`src/rtl/traffic_phase_scheduler.sv`:
```
// Signalised intersection controller: NS/EW green-yellow-allred cycle with an
// exclusive pedestrian phase and north-south emergency preemption.
module traffic_phase_scheduler #(
  parameter int GREEN_MIN = 4,
  parameter int GREEN_MAX = 8,
  parameter int YELLOW_T  = 3,
  parameter int ALLRED_T  = 1,
  parameter int WALK_T    = 5
) (
  input  logic       clk,
  input  logic       rst,
  input  logic       veh_ew,
  input  logic       ped_req,
  input  logic       emerg_ns,
  output logic [2:0] NS,
  output logic [2:0] EW,
  output logic       walk,
  output logic [2:0] phase,
  output logic       ped_pend
);

  localparam logic [2:0] S_NS_G  = 3'd0;
  localparam logic [2:0] S_NS_Y  = 3'd1;
  localparam logic [2:0] S_AR_NS = 3'd2;
  localparam logic [2:0] S_EW_G  = 3'd3;
  localparam logic [2:0] S_EW_Y  = 3'd4;
  localparam logic [2:0] S_AR_EW = 3'd5;
  localparam logic [2:0] S_PED   = 3'd6;

  // Timer values on the last cycle of each timed interval.
  localparam logic [7:0] GMIN_LAST   = 8'(GREEN_MIN - 1);
  localparam logic [7:0] GMAX_LAST   = 8'(GREEN_MAX - 1);
  localparam logic [7:0] YELLOW_LAST = 8'(YELLOW_T - 1);
  localparam logic [7:0] ALLRED_LAST = 8'(ALLRED_T - 1);
  localparam logic [7:0] WALK_LAST   = 8'(WALK_T - 1);

  logic [2:0] state_q, state_d;
  logic [7:0] timer_q, timer_d;
  logic       ped_pend_q, ped_pend_d;
  logic       from_ns_q, from_ns_d;

  always_comb begin
    state_d   = state_q;
    from_ns_d = from_ns_q;
    case (state_q)
      S_NS_G: begin
        if (!emerg_ns && (timer_q >= GMIN_LAST) && (veh_ew || ped_pend_q))
          state_d = S_NS_Y;
      end
      S_NS_Y: begin
        if (timer_q == YELLOW_LAST) state_d = S_AR_NS;
      end
      S_AR_NS: begin
        if (timer_q == ALLRED_LAST) begin
          if (ped_pend_q) begin
            state_d   = S_PED;
            from_ns_d = 1'b1;
          end else begin
            state_d = S_EW_G;
          end
        end
      end
      S_EW_G: begin
        if (emerg_ns || ((timer_q >= GMIN_LAST) && !veh_ew) || (timer_q == GMAX_LAST))
          state_d = S_EW_Y;
      end
      S_EW_Y: begin
        if (timer_q == YELLOW_LAST) state_d = S_AR_EW;
      end
      S_AR_EW: begin
        if (timer_q == ALLRED_LAST) begin
          if (ped_pend_q) begin
            state_d   = S_PED;
            from_ns_d = 1'b0;
          end else begin
            state_d = S_NS_G;
          end
        end
      end
      S_PED: begin
        // Emergency at walk exit always hands right of way to north-south.
        if (timer_q == WALK_LAST)
          state_d = (from_ns_q && !emerg_ns) ? S_EW_G : S_NS_G;
      end
      default: state_d = S_NS_G;
    endcase

    if (state_d != state_q)
      timer_d = 8'd0;
    else if (timer_q != 8'hFF)
      timer_d = timer_q + 8'd1;
    else
      timer_d = timer_q;

    if ((state_d == S_PED) && (state_q != S_PED))
      ped_pend_d = 1'b0;
    else if (ped_req && (state_q != S_PED))
      ped_pend_d = 1'b1;
    else
      ped_pend_d = ped_pend_q;
  end

  always_ff @(posedge clk or posedge rst) begin
    if (rst) begin
      state_q    <= S_NS_G;
      timer_q    <= 8'd0;
      ped_pend_q <= 1'b0;
      from_ns_q  <= 1'b0;
    end else begin
      state_q    <= state_d;
      timer_q    <= timer_d;
      ped_pend_q <= ped_pend_d;
      from_ns_q  <= from_ns_d;
    end
  end

  // Lamp order is {Red,Yellow,Green}; anything unexpected shows red both ways.
  always_comb begin
    NS = 3'b100;
    EW = 3'b100;
    case (state_q)
      S_NS_G: NS = 3'b001;
      S_NS_Y: NS = 3'b010;
      S_EW_G: EW = 3'b001;
      S_EW_Y: EW = 3'b010;
      default: ;
    endcase
  end

  assign walk     = (state_q == S_PED);
  assign phase    = state_q;
  assign ped_pend = ped_pend_q;

endmodule

```
`config.mk`:
```
export PLATFORM = ihp-sg13g2
export DESIGN_NAME = traffic_phase_scheduler
export DESIGN_NICKNAME = d
export VERILOG_FILES = /design/src/rtl/traffic_phase_scheduler.sv
export SDC_FILE = /design/constraint.sdc
export NUM_CORES = 1
export LEC_CHECK = 0
export BUFFER_PORTS_ARGS = -buffer_cell sg13g2_buf_4
export CORE_AREA = 20 20 93 96
export DETAILED_ROUTE_END_ITERATION = 8
export DIE_AREA = 0 0 113 116
export PLACE_DENSITY = 0.55
export SLEW_MARGIN = 0
export SYNTH_ARGS = -nofsm -noshare
export SYNTH_HDL_FRONTEND = slang
export SYNTH_SLANG_ARGS = --single-unit
export TNS_END_PERCENT = 5
```
`constraint.sdc`:
```
create_clock -name clk -period 1.4 [get_ports clk]
set_input_delay 0 -clock clk [delete_from_list [all_inputs] [get_ports clk]]
set_output_delay 0 -clock clk [all_outputs]
set_load 0.01 [all_outputs]
```
==> out/metrics.cfg, run 1 <==
[status]
status = complete, no violations

[setup_path]
end_kind = flop
path_class = flop to flop
crit_fanout = 4
crit_buf_inv = 1
crit_chain = nor3_2 > nand4_1 > mux2_1 > or3_1 > o21ai_1 > buf_2 > a21oi_1
crit_required_ns = 1.45
path_delay_family = simple AND/OR/NAND/NOR gates
cp_slowest_cell = o21ai_1
cp-start-kind = flop
slowest_delay_ns = 0.20
arrival_ns = 1.40

[global_routing]
grt_overflow = 0
grt_pass1_wl_um = 6746
grt_pass1_vias = 1112
grt_max_degree = 9
antenna_found_initial = 0
grtUsagemetal2_pct = 11.12
use_metal4_pct = 0.3565
grtUsageTotal_pct = 4.477
grt_util_metal3_pct = 6.907
top_usage_layer = Metal2

[synth]
synth_top_area_cell = dfrbpq_1
synthCells = 135
yosys_most_used_dff = dfrbpq_1
ys_top_cells_by_area = dfrbpq_1 (35%), a21oi_1 (6.5%), nand2_1 (6.4%)
synth_warnings = 1
ys_seq_area_share_pct = 35.17
synthDistinctLibCells = 27
yosys.area.top_type_share_pct = 35.17
avgSynthCellArea_um2 = 13.41
yosysMostFrequentCell = nand2_1
netlist_area_mm2 = 0.001811
ys_seq_elements = 13
synth_fp_nets = 140
synth_common_cells = nand2_1 (16), a21oi_1 (13), dfrbpq_1 (13)

[power_and_ir_drop]
vdd_ir_drop_max_uv = 3982
power_density_mw_per_mm2 = 823.0
p_leak_uw = 0.1886
power_uw = 1938

[run]
maxCapViolations = 0

[placement]
dp_cells = 172
place_hpwl_um = 3304
place_congestion = 0.4726
portBuffers = 15
place_ws_ns = -0.02160

[detailed_routing]
drt_iter0_markers = 118
vias = 1172
wl_um = 4213
dr_wl_metal3_um = 1779
drt-pass1-iter-count = 4
ant_nets = 0
post_drt_wl_per_cell_um = 22.65
wl_metal4_um = 283
drc_errors = 0
wl_metal2_um = 2151
via_per_inst = 6.301

[die]
ios = 16
dieWidth_um = 113
die_h_um = 116
design.core.area_mm2 = 0.005206
row_count = 19
start_util_pct = 34.79
dieArea_mm2 = 0.01311
tap-cell-count = 0

[sta]
fmax_mhz = 741.0
min_period_ns = 1.350
tns_ns = 0
period_share_pct = 96.39
drv_fanout = 0
skew_ns = 0.008539
drv_slew = 0
setup_viol = 0
rsz0062_at_grt = true
slew_headroom_pct = 91.19
hold_violations = 0
layout_setup_ws_ns = 0.05047
worst_slew_pin_slew_ns = 0.2209

[final_layout]
multi_input_area_mm2 = 0.001094
seq_area_um2 = 647.7
fillers = 326
fin_nets = 192
diodes = 0
syn_to_final_growth_pct = 30.06
instances_no_fill = 186
drive_gt1_share_pct = 23.12

[clocking]
htreeDepth = 1
cts_sinks = 13
clkTransAtPathRegs_ns = 0.05
insertion_delay_ns = 0.18
clk_path_buf_depth = 2
cts_buffers = 3
cts_tree = built
clockRootBuffer = buf_4

[worst_hold_path]
hp-class = primary input to flop

-- path summary, 6_finish.rpt --
| check | start | end | slack (ns) | cells after the start |
|---|---|---|---|---|
| max | timer_q[7] | timer_q[5] | 0.05 | 7 |
| max reg2reg | timer_q[7] | timer_q[5] | 0.05 | 7 |
| min reg2reg | from_ns_q | from_ns_q | 0.31 | 2 |
| min | ped_req | ped_pend | 0.008 | 3 |
| min in group asynchronous | rst | phase[0] | 0.20 | 2 |
| max in group asynchronous | rst | timer_q[6] | 0.95 | 3 |
-- registers in the layout, summed over array words and instances (netlist names) --
register	cells
phase	3
timer_q	8
ped_pend	1
from_ns_q	1
-- kinds of logic (layout without fill, tap and decap cells) --
family / Yosys count / in the layout / share of synthesized area [%]
and+or+nand+nor: 76 / 76 / 40.28
buffers and inverters: 17 / 68 / 7.315
DFF: 13 / 13 / 35.17
muxes: 2 / 2 / 2.004
AOI/OAI and AO/OA: 27 / 27 / 15.23
-- report_power, final --
part | internal (uW) | switching, uW
combinational | 478 | 524
sequential | 671 | 101
clock | 81.3 | 82.6
-- worst register-to-register path, stage by stage (launching register included) --
cell	delay, ns
dfrbpq_2	0.19
nor3_2	0.15
nand4_1	0.16
mux2_1	0.17
or3_1	0.15
o21ai_1	0.20
buf_2	0.15
a21oi_1	0.06
-- timing repair --
action                     4_1_cts  5_1_grt
hold buffers                     0        0
resized for setup                0       20
setup endpoints to repair        6        9
pin swaps                        1       14
setup buffers                    1        9
-- metal layers --
layer | part of all wire (%) | up-vias
Metal5 | 0 | -
Metal3 | 42 | 42
Metal4 | 6.7 | 0
Metal2 | 51 | 542
Metal1 | - | 588
-- cell type report --
| class | instances | share of cell area, % |
|---|---|---|
| Clock buffer | 3 | 1.849 |
| Clock inverter | 1 | 0.2311 |
| Inverter | 10 | 2.311 |
| Multi-Input combinational cell | 105 | 46.46 |
| Sequential cell | 13 | 27.50 |
| Timing Repair Buffer | 54 | 21.65 |
-- cell usage in the layout (no fill, tap or decap), types with 2 or more instances in the layout --
master / Yosys / routed
a21o_1: 2 / 2
a21oi_1: 13 / 9
a21oi_2: 0 / 4
a221oi_1: 4 / 4
and2_1: 6 / 5
and4_1: 4 / 4
buf_1: 1 / 34
buf_2: 3 / 5
buf_4: 3 / 18
dfrbpq_1: 13 / 7
dfrbpq_2: 0 / 6
inv_1: 10 / 11
mux2_1: 2 / 2
nand2_1: 16 / 15
nand2b_1: 3 / 3
nand3_1: 6 / 6
nand3b_1: 2 / 2
nand4_1: 10 / 10
nor2_1: 8 / 7
nor2_2: 1 / 2
nor2b_1: 5 / 4
nor3_1: 3 / 2
nor3_2: 3 / 4
o21ai_1: 7 / 7
or2_1: 5 / 5
or3_1: 2 / 2
-- through the flow --
step | utilization (%) | instance area [um^2] | hold WS (ns)
2_1_floorplan | - | 1811 | 0.1196
4_1_cts | 42.63 | 2219 | 0.005311
5_1_grt | 45.24 | 2355 | 0.003815
3_5_place_dp | 41.55 | 2163 | 0.2022
3_3_place_gp | 41.55 | 2163 | 0.1925
6_report | 45.24 | 2355 | 0.008338
No activity file was read; power rests on OpenSTA's default activity.
==> run 2, diff against run 1 <==
==> constraint.sdc (replaced) <==
create_clock -name clk -period 1.4 [get_ports clk]
set_input_delay 0 -clock clk [delete_from_list [all_inputs] [get_ports clk]]
set_output_delay 0 -clock clk [all_outputs]
set_load 0.05 [all_outputs]
==> out/metrics.cfg, run 2 (synthesized netlist as in run 1, its figures left out) <==
[clocking]
clk_path_buf_depth = 2
ctsHoldBuffers = 0
cts_tree = built
cts_buffers = 3
clockRootBuffer = buf_4
insertion_delay_ns = 0.18
clkTransAtPathRegs_ns = 0.05
cts_sinks = 13
htreeDepth = 1

[final_layout]
mostFrequentLayoutCell = buf_1
drive_gt1_share_pct = 21.23
final_cell_mix = buf_1 (26), buf_4 (19), nand2_1 (16)
final_util_pct = 43.88
largest_reg_flops = 8
syn_to_final_growth_pct = 26.15
stdcell_area_mm2 = 0.002284
fin_nets = 185
diodes = 0
regMostFlops = timer_q

[detailed_routing]
drc_errors = 0
wl_metal4_um = 185
drt_iter0_markers = 95
wl_um = 4106
wl_metal2_um = 2047
post_drt_wl_per_cell_um = 22.94
via_per_inst = 6.313
drt-pass1-iter-count = 4
dr_wl_metal3_um = 1868
vias = 1130
ant_nets = 0

[die]
die_h_um = 116
design.core.area_mm2 = 0.005206
dieWidth_um = 113
ios = 16
tap-cell-count = 0
start_util_pct = 34.79
row_count = 19
dieArea_mm2 = 0.01311

[sta]
drv_fanout = 0
slew_headroom_pct = 92.26
holdWs_ns = 0.006059
skew_ns = 0.005609
layout_setup_ws_ns = 0.01502
drv_slew = 0
setup_viol = 0
hold_violations = 0
fmax_mhz = 722.0
tns_ns = 0
period_share_pct = 98.93
min_period_ns = 1.385
rsz0062_at_grt = true
worst_slew_pin_slew_ns = 0.1941

[global_routing]
antenna_found_initial = 0
grt_pass1_wl_um = 6753
grt_overflow = 0
grt_pass1_vias = 1143
grtUsageTotal_pct = 4.461
grt_max_degree = 9

[setup_path]
r2r_cells = 7
cp-start-kind = flop
crit_required_ns = 1.45
r2r_end = timer_q[2]
crit_fanout = 4
path_class = flop to flop
reg2reg_from = timer_q[7]
end_kind = flop
ff2ff_setup_slack_ns = 0.02
arrival_ns = 1.44
worstSetupStartpoint = timer_q[7]

[power_and_ir_drop]
power_density_mw_per_mm2 = 944.1
p_leak_uw = 0.1920
vdd_ir_drop_max_uv = 6381

[worst_hold_path]
holdCritStartpoint = ped_req
whs_path_depth = 3
hp-class = primary input to flop
whs_endpoint = ped_pend

[placement]
place_area_mm2 = 0.002177
portBuffers = 15
place_ws_ns = 0.01753
place_hpwl_um = 3372
place_congestion = 0.4675

[run]
maxCapViolations = 0

[status]
status = complete, no violations

==> run 2: timing repair <==
item / CTS / global route
setup endpoints to repair: 0 / 8
gates resized for setup: 0 / 10
setup buffers: 0 / 3
==> run 2: per-layer routing <==
layer / GRT usage [%] / up-vias / part of all wire, %
Metal3: 7.131 / 37 / 45
Metal5: 0 / - / 0.15
Metal4: 0.2139 / 2 / 4.5
Metal2: 10.91 / 509 / 50
Metal1: - / 582 / -
==> run 2: final cells by class <==
type	instances	area (um^2)
clock inverters	1	5.443
clock buffers	3	43.55
inverters	10	54.43
flip-flops and latches	13	645.9
multi-input cells	105	1069
repair buffers	47	466.3
fillers	337	2921
==> run 2: worst max-delay path by stage <==
stage,cells after the start,endpoint
6_report,7,timer_q[2]
5_1_grt,7,timer_q[2]
4_1_cts,6,timer_q[7]
3_5_place_dp,7,timer_q[0]
3_3_place_gp,7,timer_q[0]
2_1_floorplan,7,timer_q[1]
==> run 2: worst max-delay path: stages (launching register included) <==
cell,delay (ns)
dfrbpq_2,0.19
nor3_2,0.13
nand4_1,0.20
mux2_1,0.19
or3_1,0.17
o21ai_1,0.18
buf_2,0.15
a21oi_2,0.07
==> run 2: power by group <==
part / internal, uW / switching (uW)
Sequential: 669 / 112
Clock: 81.2 / 77.2
Combinational: 498 / 719
Total: 1250 / 908
==> run 2: stage by stage <==
step                instances  power, uW
floorplan                 135       1536
global placement          172       1924
detailed placement        172       1921
CTS                       176       2083
global route              179       2290
finish                    179       2157
==> run 3, diff against run 2 <==
Settings changed: CORE_AREA 20 20 93 96 to 20 20 85 88, DIE_AREA 0 0 113 116 to 0 0 105 108, PLACE_DENSITY 0.55 to 0.67.
==> out/metrics.cfg, run 3 (synthesized netlist as in run 1, its figures left out) <==
[clocking]
htreeDepth = 1
cts_buffers = 3
ctsHoldBuffers = 0
clkTransAtPathRegs_ns = 0.07
insertion_delay_ns = 0.17
cts_tree = built
clockRootBuffer = buf_2
clk_path_buf_depth = 2
cts_sinks = 13

[sta]
min_period_ns = 1.446
setup_viol = 3
layout_setup_ws_ns = -0.04649
drv_slew = 0
slew_headroom_pct = 91.46
rsz0062_at_grt = true
skew_ns = 0.001900
worst_slew_pin_slew_ns = 0.2140
period_share_pct = 103.3
drv_fanout = 0
hold_violations = 0
fmax_mhz = 691.3
tns_ns = -0.06015

[detailed_routing]
via_per_inst = 6.446
wl_um = 4151
drt_iter0_markers = 50
ant_nets = 0
drc_errors = 0
vias = 1128
post_drt_wl_per_cell_um = 23.72
drt-pass1-iter-count = 4

[setup_path]
end_kind = flop
cp-start-kind = flop
slowest_delay_ns = 0.25
crit_chain = nor3_2 > nand4_1 > mux2_1 > nor3_2 > nand3b_1 > a221oi_1
crit_required_ns = 1.40
cp_slowest_cell = a221oi_1
path_delay_family = simple AND/OR/NAND/NOR gates
crit_fanout = 4
arrival_ns = 1.45
crit_top_cell = nor3_2
path_class = flop to flop
crit_buf_inv = 0

[die]
ios = 16
dieWidth_um = 105
dieArea_mm2 = 0.01134
tap-cell-count = 0
start_util_pct = 43.49
design.core.area_mm2 = 0.004164
die_h_um = 108
row_count = 17

[final_layout]
largest_reg_flops = 8
diodes = 0
regMostFlops = timer_q
drive_gt1_share_pct = 21.14
fin_nets = 181
syn_to_final_growth_pct = 23.45
mostFrequentLayoutCell = buf_1
final_cell_mix = buf_1 (22), nand2_1 (16), buf_4 (15)
fillers = 247

[power_and_ir_drop]
power_density_mw_per_mm2 = 918.0
p_leak_uw = 0.1314
power_uw = 2052
vdd_ir_drop_max_uv = 7128

[placement]
place_hpwl_um = 3324
portBuffers = 15
place_congestion = 0.4531
place_ws_ns = -0.03956

[global_routing]
antenna_found_initial = 0
grt_max_degree = 9
grt_pass1_vias = 1087
grtUsageTotal_pct = 5.077
grt_pass1_wl_um = 6566
grt_overflow = 0

[run]
maxCapViolations = 0

[status]
violations = negative setup slack
status = finished, violations left

[worst_hold_path]
hp-class = primary input to flop

-- run 3: cell count changes in the layout (fill, tap and decap cells not counted), sizes merged --
cell	delta
buf	-4
-- run 3: final timing paths --
kind | start | endpoint | slack [ns] | cells past startpoint
max | timer_q[7] | timer_q[1] | -0.05 | 6
min | ped_req | ped_pend | 0.02 | 3
max reg2reg | timer_q[7] | timer_q[1] | -0.05 | 6
min reg2reg | from_ns_q | from_ns_q | 0.32 | 2
max in group asynchronous | rst | timer_q[2] | 0.98 | 3
min in group asynchronous | rst | phase[0] | 0.13 | 2
-- run 3: what timing repair did --
| item | 4_1_cts | 5_1_grt |
|---|---|---|
| resized for setup | 3 | 5 |
| pin swaps | 5 | 9 |
| setup buffers | 1 | 4 |
| endpoints found under the setup margin | 8 | 9 |
-- run 3: metal layers --
layer | share of wire (%) | wire length (um) | track usage [%]
Metal5 | 0.26 | 11 | 0
Metal4 | 2.5 | 104 | 0
Metal3 | 42 | 1746 | 7.804
Metal2 | 55 | 2288 | 13.08
-- run 3: where the power goes --
part	internal (uW)	total [uW]	switching, uW
clock	45.2	117	71.3
sequential	664	770	106
combinational	450	1170	715
total	1160	2050	892
-- run 3: cell type report --
class / count / area (um^2) / share of cell area (%)
Clock buffer: 3 / 27.22 / 1.218
Clock inverter: 1 / 5.443 / 0.2435
Timing Repair Buffer: 43 / 431.8 / 19.32
Inverter: 10 / 54.43 / 2.435
Sequential cell: 13 / 645.9 / 28.90
Multi-Input combinational cell: 105 / 1071 / 47.89
-- run 3: worst register-to-register path: stages, from the launching register on --
cell and delay, ns:
dfrbpq_2 0.21, nor3_2 0.15, nand4_1 0.20, mux2_1 0.19, nor3_2 0.13, nand3b_1 0.16, a221oi_1 0.25
-- run 3: through the flow --
| stage | util, % | cells | area [um^2] | hold slack, ns |
|---|---|---|---|---|
| global placement | 51.33 | 166 | 2137 | 0.1855 |
| detailed placement | 51.33 | 166 | 2137 | 0.1955 |
| floorplan | - | 135 | 1825 | 0.1196 |
| finish | 53.68 | 175 | 2235 | 0.01560 |
| CTS | 52.42 | 171 | 2183 | 0.006064 |
| global route | 53.68 | 175 | 2235 | 0.03300 |
